$ cat src/rtl/rsa_decrypt.sv
// -----------------------------------------------------------------------------
// rsa_decrypt
//
// Sequential RSA decryptor. It computes plain = cipher^D mod N by scanning the
// D_BITS exponent bits MSB first: one SQUARE cycle per bit, and one MULT cycle
// after each SQUARE whose exponent bit is set. The latency is fixed and does
// not depend on the data.
//
// Optional feature (define RSA_DECRYPT_RANGE_CHECK_EN):
//   When defined, a ciphertext >= N is rejected on the accepting edge. The FSM
//   goes straight to FINISH with error=1 and plain_data=0, and no arithmetic is
//   performed. The default build (macro undefined) has no input check.
//
// Parameters:
//   N       modulus (must be < 4096 so acc fits in 12 bits)
//   D       private exponent
//   D_BITS  number of exponent bits scanned, MSB first
//
// Ports:
//   clk          single clock, rising edge
//   rst_n        synchronous active-low reset
//   start        decrypt request, honoured only in IDLE
//   cipher_data  13-bit ciphertext; bit 12 feeds only the optional range check
//   busy         high during SQUARE/MULT
//   done         one-cycle pulse (FINISH state); plain_data/error valid
//   plain_data   recovered byte, held until the next done
//   error        result (or input) range fault, held until the next done
// -----------------------------------------------------------------------------
module rsa_decrypt #(
    parameter int unsigned N      = 3233,
    parameter int unsigned D      = 2753,
    parameter int unsigned D_BITS = 12
) (
    input  logic        clk,
    input  logic        rst_n,
    input  logic        start,
    input  logic [12:0] cipher_data,
    output logic        busy,
    output logic        done,
    output logic [7:0]  plain_data,
    output logic        error
);

    localparam int unsigned IdxW = (D_BITS > 1) ? $clog2(D_BITS) : 1;
    localparam logic [D_BITS-1:0] DVec = D[D_BITS-1:0];
    localparam logic [23:0] NMod = 24'(N);

    // StIdle/StSquare/StMult/StFinish are the IDLE/SQUARE/MULT/FINISH states.
    typedef enum logic [1:0] {
        StIdle,
        StSquare,
        StMult,
        StFinish
    } state_e;

    state_e          state_q, state_d;
    logic [11:0]     acc_q, acc_d;
    logic [11:0]     base_q, base_d;
    logic [IdxW-1:0] idx_q, idx_d;
    logic [7:0]      plain_q, plain_d;
    logic            err_q, err_d;

    logic [23:0]     prod;
    logic [11:0]     mod_res;
    logic            load_result;
    logic            range_fault;

    // Bit 12 only matters to the optional range check.
    logic unused_cipher_msb;
    assign unused_cipher_msb = cipher_data[12];

`ifdef RSA_DECRYPT_RANGE_CHECK_EN
    assign range_fault = (32'(cipher_data) >= N);
`else
    assign range_fault = 1'b0;
`endif

    // Full-width product, then reduction; acc stays below N.
    always_comb begin
        prod = '0;
        if (state_q == StMult) begin
            prod = {12'b0, acc_q} * {12'b0, base_q};
        end else begin
            prod = {12'b0, acc_q} * {12'b0, acc_q};
        end
        mod_res = 12'(prod % NMod);
    end

    always_comb begin
        state_d     = state_q;
        acc_d       = acc_q;
        base_d      = base_q;
        idx_d       = idx_q;
        plain_d     = plain_q;
        err_d       = err_q;
        load_result = 1'b0;

        unique case (state_q)
            StIdle: begin
                if (start) begin
                    if (range_fault) begin
                        state_d = StFinish;
                        plain_d = 8'd0;
                        err_d   = 1'b1;
                    end else begin
                        base_d  = cipher_data[11:0];
                        acc_d   = 12'd1;
                        idx_d   = IdxW'(D_BITS - 1);
                        state_d = StSquare;
                    end
                end
            end
            StSquare: begin
                acc_d = mod_res;
                if (DVec[idx_q]) begin
                    state_d = StMult;
                end else if (idx_q == '0) begin
                    state_d     = StFinish;
                    load_result = 1'b1;
                end else begin
                    idx_d = idx_q - 1'b1;
                end
            end
            StMult: begin
                acc_d = mod_res;
                if (idx_q == '0) begin
                    state_d     = StFinish;
                    load_result = 1'b1;
                end else begin
                    idx_d   = idx_q - 1'b1;
                    state_d = StSquare;
                end
            end
            StFinish: begin
                state_d = StIdle;
            end
            default: begin
                state_d = StIdle;
            end
        endcase

        // Result is latched from the value being written into acc on FINISH entry.
        if (load_result) begin
            if (mod_res > 12'd255) begin
                plain_d = 8'd0;
                err_d   = 1'b1;
            end else begin
                plain_d = mod_res[7:0];
                err_d   = 1'b0;
            end
        end
    end

    always_ff @(posedge clk) begin
        if (!rst_n) begin
            state_q <= StIdle;
            acc_q   <= '0;
            base_q  <= '0;
            idx_q   <= '0;
            plain_q <= '0;
            err_q   <= 1'b0;
        end else begin
            state_q <= state_d;
            acc_q   <= acc_d;
            base_q  <= base_d;
            idx_q   <= idx_d;
            plain_q <= plain_d;
            err_q   <= err_d;
        end
    end

    assign busy       = (state_q == StSquare) || (state_q == StMult);
    assign done       = (state_q == StFinish);
    assign plain_data = plain_q;
    assign error      = err_q;

endmodule

$ cat config.mk
export PLATFORM = asap7
export DESIGN_NAME = rsa_decrypt
export DESIGN_NICKNAME = d
export VERILOG_FILES = /design/src/rtl/rsa_decrypt.sv
export SDC_FILE = /design/constraint.sdc
export NUM_CORES = 1
export LEC_CHECK = 0
export ABC_AREA = 1
export BUFFER_PORTS_ARGS = -buffer_cell BUFx2_ASAP7_75t_R
export CAP_MARGIN = 20
export CELL_PAD_IN_SITES_DETAIL_PLACEMENT = 1
export CELL_PAD_IN_SITES_GLOBAL_PLACEMENT = 2
export CORE_UTILIZATION = 35
export CORNER = TC
export CTS_CLUSTER_DIAMETER = 10
export DETAILED_ROUTE_END_ITERATION = 10
export HOLD_SLACK_MARGIN = 15.0
export PLACE_DENSITY = 0.71
export SLEW_MARGIN = 40
export SYNTH_ARGS = -nofsm -noshare
export SYNTH_HDL_FRONTEND = slang
export SYNTH_SLANG_ARGS = --single-unit
$ cat constraint.sdc
# times in ps, capacitances in fF
create_clock -name clk -period 3010 [get_ports clk]
set_input_delay 150.5 -clock clk [delete_from_list [all_inputs] [get_ports clk]]
set_output_delay 150.5 -clock clk [all_outputs]
set_load 2 [all_outputs]
# == Yosys cells after proc, flatten, opt, wreduce, memory -nomap -nowiden ==
# Memory sizes are Yosys's and may differ from the RTL's. A register that Yosys moved wholly into a read port is not among the register bits.
# Index checks and enable logic that the tools add are counted.
# classes
n_div,1
magnitude_cmp,2
reduce_logical,10
n_mux,22
eq_ne,6
add_sub_neg,1
multipliers,2
# op_table
op,count
$mul 12x12->24,2
$mod 24x12->24 const B,1
$mux 24,1
$pmux 12 s2,1
$mux 4,5
$mux 8,2
$gt 12x8->1 const B,1
$mux 12,1
$pmux 4 s3,1
$mux 2,4
$pmux 2 s4,1
$reduce_and 2->1,3
$lt 4x5->1 const B,1
$mux 1,5
$eq 2x2->1 const B,2
$logic_not 4->1,1
$ne 2x2->1 const B,2
$sub 4x1->4 const B,1
$ne 3x3->1 const B,1
$reduce_and 3->1,1
$reduce_bool 3->1,1
$eq 2x1->1 const B,1
$logic_not 2->1,1
$pmux 1 s2,1
3 further kinds,3
# totals
rom_bits,16
in_bits,16
mem_count,1
ff_bits,39
# mem_list
memory,depth,word_bits,rd,rd_ports_with_merged_regs,write_ports,line_no,source
(name not given),16,1,1,1,0,115,if (DVec[idx_q]) begin

# == Depth between registers and ports, before layout ==
# Gate-level depths: netlist (run 1).
# depth
ltp_word,6
mapped_depth,118
ltp_nobuf,114

# == Worst setup path after synthesis (run 1) ==
# No wires, ideal clock.
# synth_path
path_kind,reg2reg
from,reg acc_q[0]
to,reg err_q (netlist: error)
arrival_ps,2767.8
path_slack_ps,222.1
path_stages_with_launch,101
setup_time_ps,20.1
n_path_buf,5
cell_sequence,DFFHQNx1 > BUFx2 > BUFx2 > NOR2x1 > FAx1 > INVx1 > AND3x1 > FAx1 > INVx1 > XOR2x2 > FAx1 > FAx1 > AND3x1 > AO21x1 > AOI21x1 > OAI21x1 > AO21x1 > XNOR2x2 > [... 65 more ...] > NOR2x2 > OAI21x1 > NOR2x1 > AOI21x1 > OAI21x1 > NOR2x2 > NOR3x1 > OAI21x1 > NOR2x2 > AOI21x1 > OAI21x1 > OAI21x1 > BUFx6f > AOI21x1 > NOR2x1 > NOR2x2 > AND3x1 > NOR2x1
# synth_via
elab_chain_len,6
# synth_rtl
element,line_no,source
"start, declared",57,"logic [11:0] acc_q, acc_d;"
"start signal, assigned",157,acc_q <= '0;
"start signal, assigned",164,acc_q <= acc_d;
"$mul 12x12->24, on equally long branches","84, 82",
$mux 24 (*),81,if (state_q == StMult) begin
$mod 24x12->24 (*),86,mod_res = 12'(prod % NMod);
$gt 12x8->1 (*),144,if (mod_res > 12'd255) begin
$mux 1 (*),144,
$mux 1 (*),143,if (load_result) begin
"end signal, assigned",168,err_q <= err_d;
"end, declared",61,"logic err_q, err_d;"
# Mark *: on every way between the ends. The rest lies on a longest branch, timed or not. The select of a mux whose other input is x is not followed.
# A chain may end at the register's enable or synchronous reset.

# == Worst setup path in the final report (run 1) ==
# layout_path
from,reg acc_q[9]
to,reg plain_q[0] (netlist: plain_data[0])
# layout_via
elab_chain_len,6
# layout_rtl
element,line_no,source
"$mul 12x12->24, on equally long branches","84, 82",
$mux 24 (*),81,
$mod 24x12->24 (*),86,
$gt 12x8->1,144,
$mux 8 (*),144,
$mux 8 (*),143,
"end signal, assigned",167,plain_q <= plain_d;
"end, declared",60,"logic [7:0] plain_q, plain_d;"
# Marks and branches as above.

==> summary.txt, run 1 <==
STA
  • Rel. slew slack: 52.8%
  • Max-slew violations: 0
  • Endpoints failing hold: 0
  • Clk_skew: 2.78 ps
  • Final worst slack: 133 ps
  • Final setup fails: 0
  • Period utilization: between 90% and 100%
  • Worst slew pin tran: roughly 150 ps
  • Max Clk Rate: 348 MHz
  • Hold_ws: 69.9 ps
  • Minimum clock period after layout: 2877 ps

Worst setup path
  • CP Capture Type: flop
  • Crit path from: acc_q[9]$_SDFFE_PN0P_
  • Path depth of the worst reg2reg path: 108
  • Worst r2r src: acc_q[9]$_SDFFE_PN0P_
  • Worst path max stage delay: 70 ps
  • Largest fanout on the critical path: 12
  • Slowest library cell on the worst path: DFFHQNx2
  • Critical path startpoint category: flop
  • Crit-path most repeated cell: AOI21x1
  • R2R Path End: plain_data[0]$_SDFFE_PN0P_
  • R2R Setup Slk: 133 ps
  • CP endpoint: plain_data[0]$_SDFFE_PN0P_
  • Critical Path AT: roughly 2900 ps
  • Critical Path RT: 3044 ps
  • Critical path class: reg2reg

Clock network
  • Hold Buf Count CTS: 0
  • CTS Buffer Depth: 2
  • Num CTS Buffers: 5
  • CTS root buf: BUFx8
  • CTS H-tree lvls: 2
  • TritonCTS clock tree: done
  • CTS sink count: 40
  • Register clock-pin slew on the reported worst setup and hold paths: 18 ps
  • Clk Latency, worst-skew pair: 49 ps

Synthesis
  • Synth Area per Inst: 0.104 um2
  • Netlist cell types: 37
  • Post-synthesis sequential area ratio: 4.53%
  • Synthesis-stage register bit count: 40
  • Leading post-synthesis cells by cell area: XOR2x2 13%, NOR2x1 13%, FAx1 11%, INVx1 8.3%, NAND2x1 8.1%
  • Most frequent cell after synthesis: INVx1
  • Mapped Cells: 2,468
  • Synth top cells by count: 490 x INVx1, 389 x NOR2x1, 238 x NAND2x1
  • Syn Nets: between 2,000 and 3,000
  • Synth Flop Type: DFFHQNx1
  • Area share of the largest cell type after synthesis: approximately an eighth
  • Yosys top cell by area: XOR2x2
  • Synthesized area: between 200 and 300 um2
  • YS warnings: 1
  • Asr flop ratio synth: 0%

Global routing
  • Vias in the first global route: 18,600
  • Gr usage total: 8.14%
  • Largest net degree at the start of global routing: 30
  • Global route total overflow: 0
  • Global-route wire length before repair: 9310 um

Route
  • M2 Routed Length: 2410 um
  • DRT Pass-1 Iters: 4
  • Via density: ~6.6
  • Remaining DRCs: 0
  • WL/cell: just over 2 um
  • M4 wire len: 194 um
  • Vias: 18,800
  • DR iter-0 viols: 319
  • Total routed wirelength: 5800 um
  • M3 WL: roughly 3100 um
  • Antenna Nets Post-Route: 0

Finish
  • Post-layout util: about 38%
  • # diodes: 0
  • Nets: between 2,000 and 3,000
  • Layout cell share with drive strength beyond 1: between 20% and 30%
  • Post-Layout Cell Count: 2,833
  • Area Overhead vs Synth: 7.74%

Placement
  • DP Worst Slack: -152 ps
  • HPWL after detailed placement: 5000 um
  • PortBufs: 25
  • Placed Cells: 2,730
  • Gpl congestion: about 0.57

Floorplan
  • Number of I/O pins: 27
  • CORE AREA: 730 um2
  • Chip height: 29.1 um
  • Initial Utilization: 35.2%
  • Row cnt: 100
  • Width of the chip: 29.1 um
  • Die ar.: 847 um2

Run status
  • Run status: finished, final reports clean

Hold path
  • Hold Crit Class: reg2reg

Run
  • MaxCap Viol Count: 0
-- flip-flops by register name (all words and copies together), names as in the netlist, named ones only --
name	flops
state_q	2
acc_q	12
plain_data	8
base_q	12
error	1
idx_q	4
-- logic make-up (layout without fill, tap and decap cells) --
kind of cell | count (synthesis) | after routing | synth area share, %
and+or+nand+nor | 951 | 952 | 35.7
buffers and inverters | 574 | 685 | 11.0
DFF | 40 | 40 | 4.53
adders and majority gates | 145 | 145 | 11.4
xor gates and xnor gates | 238 | 239 | 14.8
AOI/OAI and AO/OA | 520 | 521 | 22.5
-- area by class of cell --
type / count / area (um2)
tap: 251 / 7.32
clock buffer: 6 / 1.31
timing repair buffer: 171 / 15.9
sequential: 40 / 11.8
clock inverter: 2 / 0.190
multi-input combinational: 1857 / 218
fill: 4954 / 453
inverter: 506 / 22.5
-- worst min-delay path by stage --
stage / cells past startpoint / start / end
2_1_floorplan: 2 / error$_SDFFE_PN0P_ / error$_SDFFE_PN0P_
3_3_place_gp: 2 / error$_SDFFE_PN0P_ / error$_SDFFE_PN0P_
3_5_place_dp: 2 / error$_SDFFE_PN0P_ / error$_SDFFE_PN0P_
4_1_cts: 3 / plain_data[3]$_SDFFE_PN0P_ / plain_data[3]$_SDFFE_PN0P_
5_1_grt: 3 / plain_data[3]$_SDFFE_PN0P_ / plain_data[3]$_SDFFE_PN0P_
6_report: 3 / plain_data[3]$_SDFFE_PN0P_ / plain_data[3]$_SDFFE_PN0P_
-- per-stage QoR --
stage / area (um2) / setup TNS [ps]
after detailed placement: 266 / -2365
after global routing: 277 / -22.8
after floorplan: 257 / 0
final: 277 / 0
after CTS: 269 / 0
after global placement: 265 / -1479
-- worst max-delay path: cells and delay by family, from the launching register on --
kind | cells | cell delay, ps
compound gates | 34 | 783
xor+xnor | 10 | 411
fa+ha+maj | 4 | 190
buf+inv | 24 | 551
flops | 1 | 70
simple gates | 36 | 816
-- per-layer routing --
layer	share of wire, %	vias to the layer above	track usage (%)
M1	-	7539	-
M5	0.78	0	0.647
M6	0	0	0
M7	0	-	0
M3	54	396	18.4
M4	3.3	30	0.557
M2	42	10900	19.2
-- what timing repair did --
action                                 in CTS  in global routing
endpoints found under the hold margin       0                  0
cloned                                      0                  3
gates resized for setup                     3                 19
setup buffers                              22                 70
pin swaps                                   7                 39
setup endpoints to repair                  21                 21
-- cells in the final DEF, fill, tap and decap left out, types with 21 or more instances in the layout --
master      n
XNOR2x2    25
AND2x2    116
BUFx6f     21
AND3x1     43
INVx1     487
OA21x2     29
BUFx3     123
NOR2x2     23
NAND2x1   237
AO21x1     96
NOR2x1    384
OAI21x1   173
BUFx2      25
NOR3x1     32
XOR2x2    213
FAx1      142
OR3x1      32
AOI21x1   173
DFFHQNx1   29
NAND3x1    59
Power of run 1 is not shown: default switching activity piles up to over one toggle a cycle in this logic, so the estimate is an artifact.
==> inputs of run 2 (changes only) <==
CORE_UTILIZATION = 41   (was 35)
CTS_BUF_LIST = BUFx4_ASAP7_75t_R BUFx8_ASAP7_75t_R   (was default)
PLACE_DENSITY = 0.81   (was 0.71)
==> summary.txt, run 2 (synthesized netlist as in run 1, its figures left out) <==
Worst setup path
  • Critical path class: reg2reg
  • Buf/Inv on CP: 22 (-8.3%)
  • Critical path startpoint category: flop
  • Critical Path RT: 3054 ps (+10 ps)
  • Slowest library cell on the worst path: DFFHQNx1
  • CP Capture Type: flop
  • Cell class contributing the biggest share of worst-path delay: simple AND/OR/NAND/NOR gates
  • Critical Path AT: 2925 ps (+14 ps)
  • Worst path max stage delay: 66 ps (-4 ps)
  • Crit-path most repeated cell: OAI21x1
  • Largest fanout on the critical path: 12 (unchanged)

Finish
  • Fill cells: 4,365 (-12%)
  • Post-Layout Cell Count: 2,755 (-2.8%)
  • Area Overhead vs Synth: 6.37%
  • Layout cell share with drive strength beyond 1: 25.2% (-0.40 points)
  • Nets: 2,728 (-0.40%)
  • Most frequent cells in the layout: 485 x INVx1, 387 x NOR2x1, 237 x NAND2x1, 213 x XOR2x2
  • Most common cell after layout, fill and taps aside: INVx1
  • # diodes: 0 (unchanged)

STA
  • Hold_ws: 69.9 ps (+0.0596 ps)
  • Max Clk Rate: 347 MHz (-0.14%)
  • Clk_skew: 2.41 ps (-0.375 ps)
  • Period utilization: 95.7% (+0.14 points)
  • Max-slew violations: 0 (unchanged)
  • Endpoints failing hold: 0 (unchanged)
  • Final setup fails: 0 (unchanged)
  • Minimum clock period after layout: 2881 ps (+4.10 ps)
  • Worst slew pin tran: 164 ps (+12.8 ps)
  • Rel. slew slack: 48.8% (-4.0 points)

Global routing
  • Global route total overflow: 0 (unchanged)
  • Global-route wire length before repair: 9130 um (-1.9%)
  • Vias in the first global route: 18,400 (-1.0%)
  • Largest net degree at the start of global routing: 29 (-3.3%)
  • Gr usage total: 9.32% (+1.2 points)

Route
  • Vias: 18,900 (+0.31%)
  • Via density: 6.85 (+3.2%)
  • DR iter-0 viols: 293 (-8.2%)
  • Total routed wirelength: 5670 um (-2.2%)
  • Remaining DRCs: 0 (unchanged)
  • Antenna Nets Post-Route: 0 (unchanged)
  • WL/cell: 2.06 um (+0.54%)
  • DRT Pass-1 Iters: 3 (-1)

Placement
  • PortBufs: 25 (unchanged)
  • Placed Cells: 2,665 (-2.4%)
  • HPWL after detailed placement: 4900 um (-2.0%)
  • Gpl congestion: 0.575 (+0.37%)

Floorplan
  • CORE AREA: 621 um2 (-15%)
  • Number of I/O pins: 27 (unchanged)
  • Row cnt: 92 (-8.0%)
  • Initial Utilization: 41.4% (+6.2 points)
  • Chip height: 27.0 um (-7.1%)
  • Die ar.: 732 um2 (-14%)
  • Width of the chip: 27.0 um (-7.1%)

Run
  • MaxCap Viol Count: 0 (unchanged)

Clock network
  • Hold Buf Count CTS: 0 (unchanged)
  • TritonCTS clock tree: done
  • CTS Buffer Depth: 2 (unchanged)
  • Num CTS Buffers: 5 (unchanged)
  • CTS H-tree lvls: 2 (unchanged)
  • Register clock-pin slew on the reported worst setup and hold paths: 17 ps (about the same)
  • CTS sink count: 40 (unchanged)
  • CTS root buf: BUFx8
  • Clk Latency, worst-skew pair: 49 ps (about the same)

Run status
  • Run status: finished, final reports clean

Hold path
  • Hold Crit Class: reg2reg
-- run 2: cell types whose count changed in the layout (fill, tap and decap cells not counted), sizes merged --
cell   delta
INV       +1
XNOR2     -1
BUF      -11
-- run 2: layer usage --
metal  part of all wire [%]  wire [um]  track usage (%)  up-vias
M4                      4.2        236            0.474       36
M6                        0          0                0        0
M1                        -          -                -     7519
M7                        0          0                0        -
M5                     0.88         50            0.696        0
M3                       54       3040             20.9      508
M2                       41       2340             22.4    10800
-- run 2: worst paths after layout --
path | slack (ps) | cells past startpoint | endpoint | start
hold reg to reg | 70 | 3 | plain_data[6]$_SDFFE_PN0P_ | plain_data[6]$_SDFFE_PN0P_
setup / recovery | 129 | 110 | error$_SDFFE_PN0P_ | acc_q[5]$_SDFFE_PN0P_
setup reg to reg | 129 | 110 | error$_SDFFE_PN0P_ | acc_q[5]$_SDFFE_PN0P_
hold / removal | 70 | 3 | plain_data[6]$_SDFFE_PN0P_ | plain_data[6]$_SDFFE_PN0P_
-- run 2: layout make-up --
class	instances	area, um2	area share (%)
Multi-Input combinational cell	1856	218	79.6
Inverter	506	22.5	8.23
Timing Repair Buffer	161	15.1	5.50
Sequential cell	40	11.8	4.31
Tap cell	184	5.37	1.96
Clock buffer	5	0.875	0.320
Clock inverter	3	0.219	0.0799
-- run 2: metrics by stage --
stage / area, um2 / utilization, % / worst slack [ps] / TNS, ps
final: 274 / 44.1 / 129 / 0
after global placement: 264 / 42.4 / -61.8 / -683
after global routing: 274 / 44.1 / -15.5 / -120
after detailed placement: 264 / 42.5 / -115 / -1709
after floorplan: 257 / - / 222 / 0
after CTS: 267 / 42.9 / 5.21 / 0
-- run 2: repair_timing --
action,in CTS,in global routing
setup endpoints to repair,20,21
resized for setup,2,22
setup buffers,15,65
pin swaps,6,31
cloned,0,2
-- run 2: worst min-delay path: cells and delay by family (launching register included) --
kind / cells / cell delay [ps]
DFF: 1 / 49
AOI/OAI and AO/OA: 1 / 10
buffers and inverters: 1 / 11
and+or+nand+nor: 1 / 14
Power of run 2 is left out for the same reason.
==> inputs of run 3 (changes only) <==
CORE_UTILIZATION = 45   (was 41)
PLACE_DENSITY = 0.88   (was 0.81)
clock period = 3450 ps   (was 3010 ps; I/O delays follow)
==> summary.txt, run 3 (synthesized netlist as in run 1, its figures left out) <==
Finish
  • Fill cells: 4,145 (-5.0%)
  • Most frequent cells in the layout: 489 x INVx1, 389 x NOR2x1, 238 x NAND2x1, 213 x XOR2x2, 173 x AOI21x1
  • Nets: 2,611 (-4.3%)
  • Most common cell after layout, fill and taps aside: INVx1
  • # diodes: 0 (unchanged)
  • Layout cell share with drive strength beyond 1: 21.1% (-4.2 points)
  • Area of the multi-input gates: 217 um2 (-0.20%)
  • Seq. cell area: 11.7 um2 (-1.1%)
  • Area Overhead vs Synth: 1.70%
  • Post-Layout Cell Count: 2,630 (-4.5%)
  • Post-layout util: 46.1% (+2.1 points)

Clock network
  • CTS root buf: BUFx8
  • CTS Buffer Depth: 2 (unchanged)
  • TritonCTS clock tree: done
  • Number of gates resized after CTS: 0 (-2)
  • Register clock-pin slew on the reported worst setup and hold paths: 18 ps (about the same)
  • Clk Latency, worst-skew pair: 49 ps (about the same)
  • Setup repair bufs after CTS: 0 (-15)
  • Hold Buf Count CTS: 0 (unchanged)
  • CTS H-tree lvls: 2 (unchanged)
  • Num CTS Buffers: 5 (unchanged)
  • CTS sink count: 40 (unchanged)

Worst setup path
  • Buf/Inv on CP: 14 (-36%)
  • Critical path class: reg2reg
  • Critical path startpoint category: flop
  • Slowest library cell on the worst path: FAx1
  • Worst r2r src: base_q[4]$_SDFFE_PN0P_
  • Critical Path AT: 3290 ps (+364 ps)
  • Largest fanout on the critical path: 14 (+2)
  • CP Capture Type: flop
  • Worst path max stage delay: 108 ps (+42 ps)
  • Critical Path RT: 3490 ps (+436 ps)
  • Crit path from: base_q[4]$_SDFFE_PN0P_
  • Cell class contributing the biggest share of worst-path delay: compound AO/OA/AOI/OAI gates

Floorplan
  • Die ar.: 671 um2 (-8.2%)
  • Row cnt: 88 (-4.3%)
  • Chip height: 25.9 um (-4.2%)
  • CORE AREA: 567 um2 (-8.7%)
  • Number of I/O pins: 27 (unchanged)
  • Initial Utilization: 45.4% (+3.9 points)
  • Width of the chip: 25.9 um (-4.2%)

Run
  • MaxCap Viol Count: 0 (unchanged)

Route
  • Remaining DRCs: 0 (unchanged)
  • DRT Pass-1 Iters: 4 (+1)
  • Antenna Nets Post-Route: 0 (unchanged)
  • M4 wire len: 213 um (-9.7%)
  • Uppermost routed layer: M5
  • M3 WL: 2890 um (-4.9%)
  • WL/cell: 2.01 um (-2.3%)
  • M2 Routed Length: 2140 um (-8.6%)
  • Via density: 6.94 (+1.3%)
  • Vias: 18,300 (-3.3%)
  • DR iter-0 viols: 360 (+23%)
  • Total routed wirelength: 5290 um (-6.8%)

STA
  • Clk_skew: 3.09 ps (+0.682 ps)
  • Max Clk Rate: 308 MHz (-11%)
  • Max-slew violations: 0 (unchanged)
  • Worst slew pin tran: 165 ps (+1.53 ps)
  • Final setup fails: 0 (unchanged)
  • Period utilization: 94.2% (-1.5 points)
  • Hold_ws: 69.3 ps (-0.579 ps)
  • Unrepaired setup endpoints after global routing: no
  • Rel. slew slack: 48.3% (-0.48 points)
  • Endpoints failing hold: 0 (unchanged)
  • Post-route setup TNS: 0 ps (unchanged)
  • Minimum clock period after layout: 3250 ps (+369 ps)

Placement
  • Placed Cells: 2,620 (-1.7%)
  • PortBufs: 25 (unchanged)
  • Gpl congestion: 0.571 (-0.76%)
  • HPWL after detailed placement: 4640 um (-5.3%)

Hold path
  • Hold Crit Class: reg2reg
  • Hold Startpoint: plain_data[7]$_SDFFE_PN0P_

Global routing
  • Vias in the first global route: 18,400 (-0.14%)
  • Gr usage total: 9.71% (+0.39 points)
  • Global-route wire length before repair: 8830 um (-3.3%)
  • Largest net degree at the start of global routing: 29 (unchanged)
  • Global route total overflow: 0 (unchanged)

Run status
  • Run status: finished, final reports clean
## run 3: changes by cell type in the layout (fill, tap and decap cells not counted), sizes merged
cell and delta:
NOR2 -1, OAI21 -1, BUF -115
## run 3: tightest hold or removal path, cell delays in order (launching register included)
cell and delay (ps):
DFFHQNx1 49, INVx1 11, NAND2x1 13, AOI21x1 10
## run 3: path summary, 6_finish.rpt
path	to	slack, ps	cells past startpoint
hold reg to reg	plain_data[7]$_SDFFE_PN0P_	69	3
setup reg to reg	acc_q[11]$_SDFFE_PN0P_	200	103
setup / recovery	acc_q[11]$_SDFFE_PN0P_	200	103
hold / removal	plain_data[7]$_SDFFE_PN0P_	69	3
## run 3: per-layer routing
metal  track usage, %  vias to the layer above
M7                  0                        -
M6                  0                        0
M5              0.652                        0
M4              0.385                       36
M3               22.4                      493
M2               22.7                    10500
M1                  -                     7280
## run 3: stage by stage
| step | area, um2 | worst slack (ps) |
|---|---|---|
| after CTS | 261 | 183 |
| after global placement | 260 | 226 |
| final | 262 | 200 |
| after floorplan | 257 | 662 |
| after detailed placement | 260 | 188 |
| after global routing | 262 | 29.2 |
## run 3: cell type report
| type | instances | share of cell area [%] |
|---|---|---|
| clock buffer | 5 | 0.334 |
| clock inverter | 3 | 0.106 |
| inverter | 506 | 8.58 |
| multi-input combinational | 1854 | 83.1 |
| sequential | 40 | 4.46 |
| tap | 176 | 1.96 |
| timing repair buffer | 46 | 1.48 |
Power of run 3 is left out for the same reason.
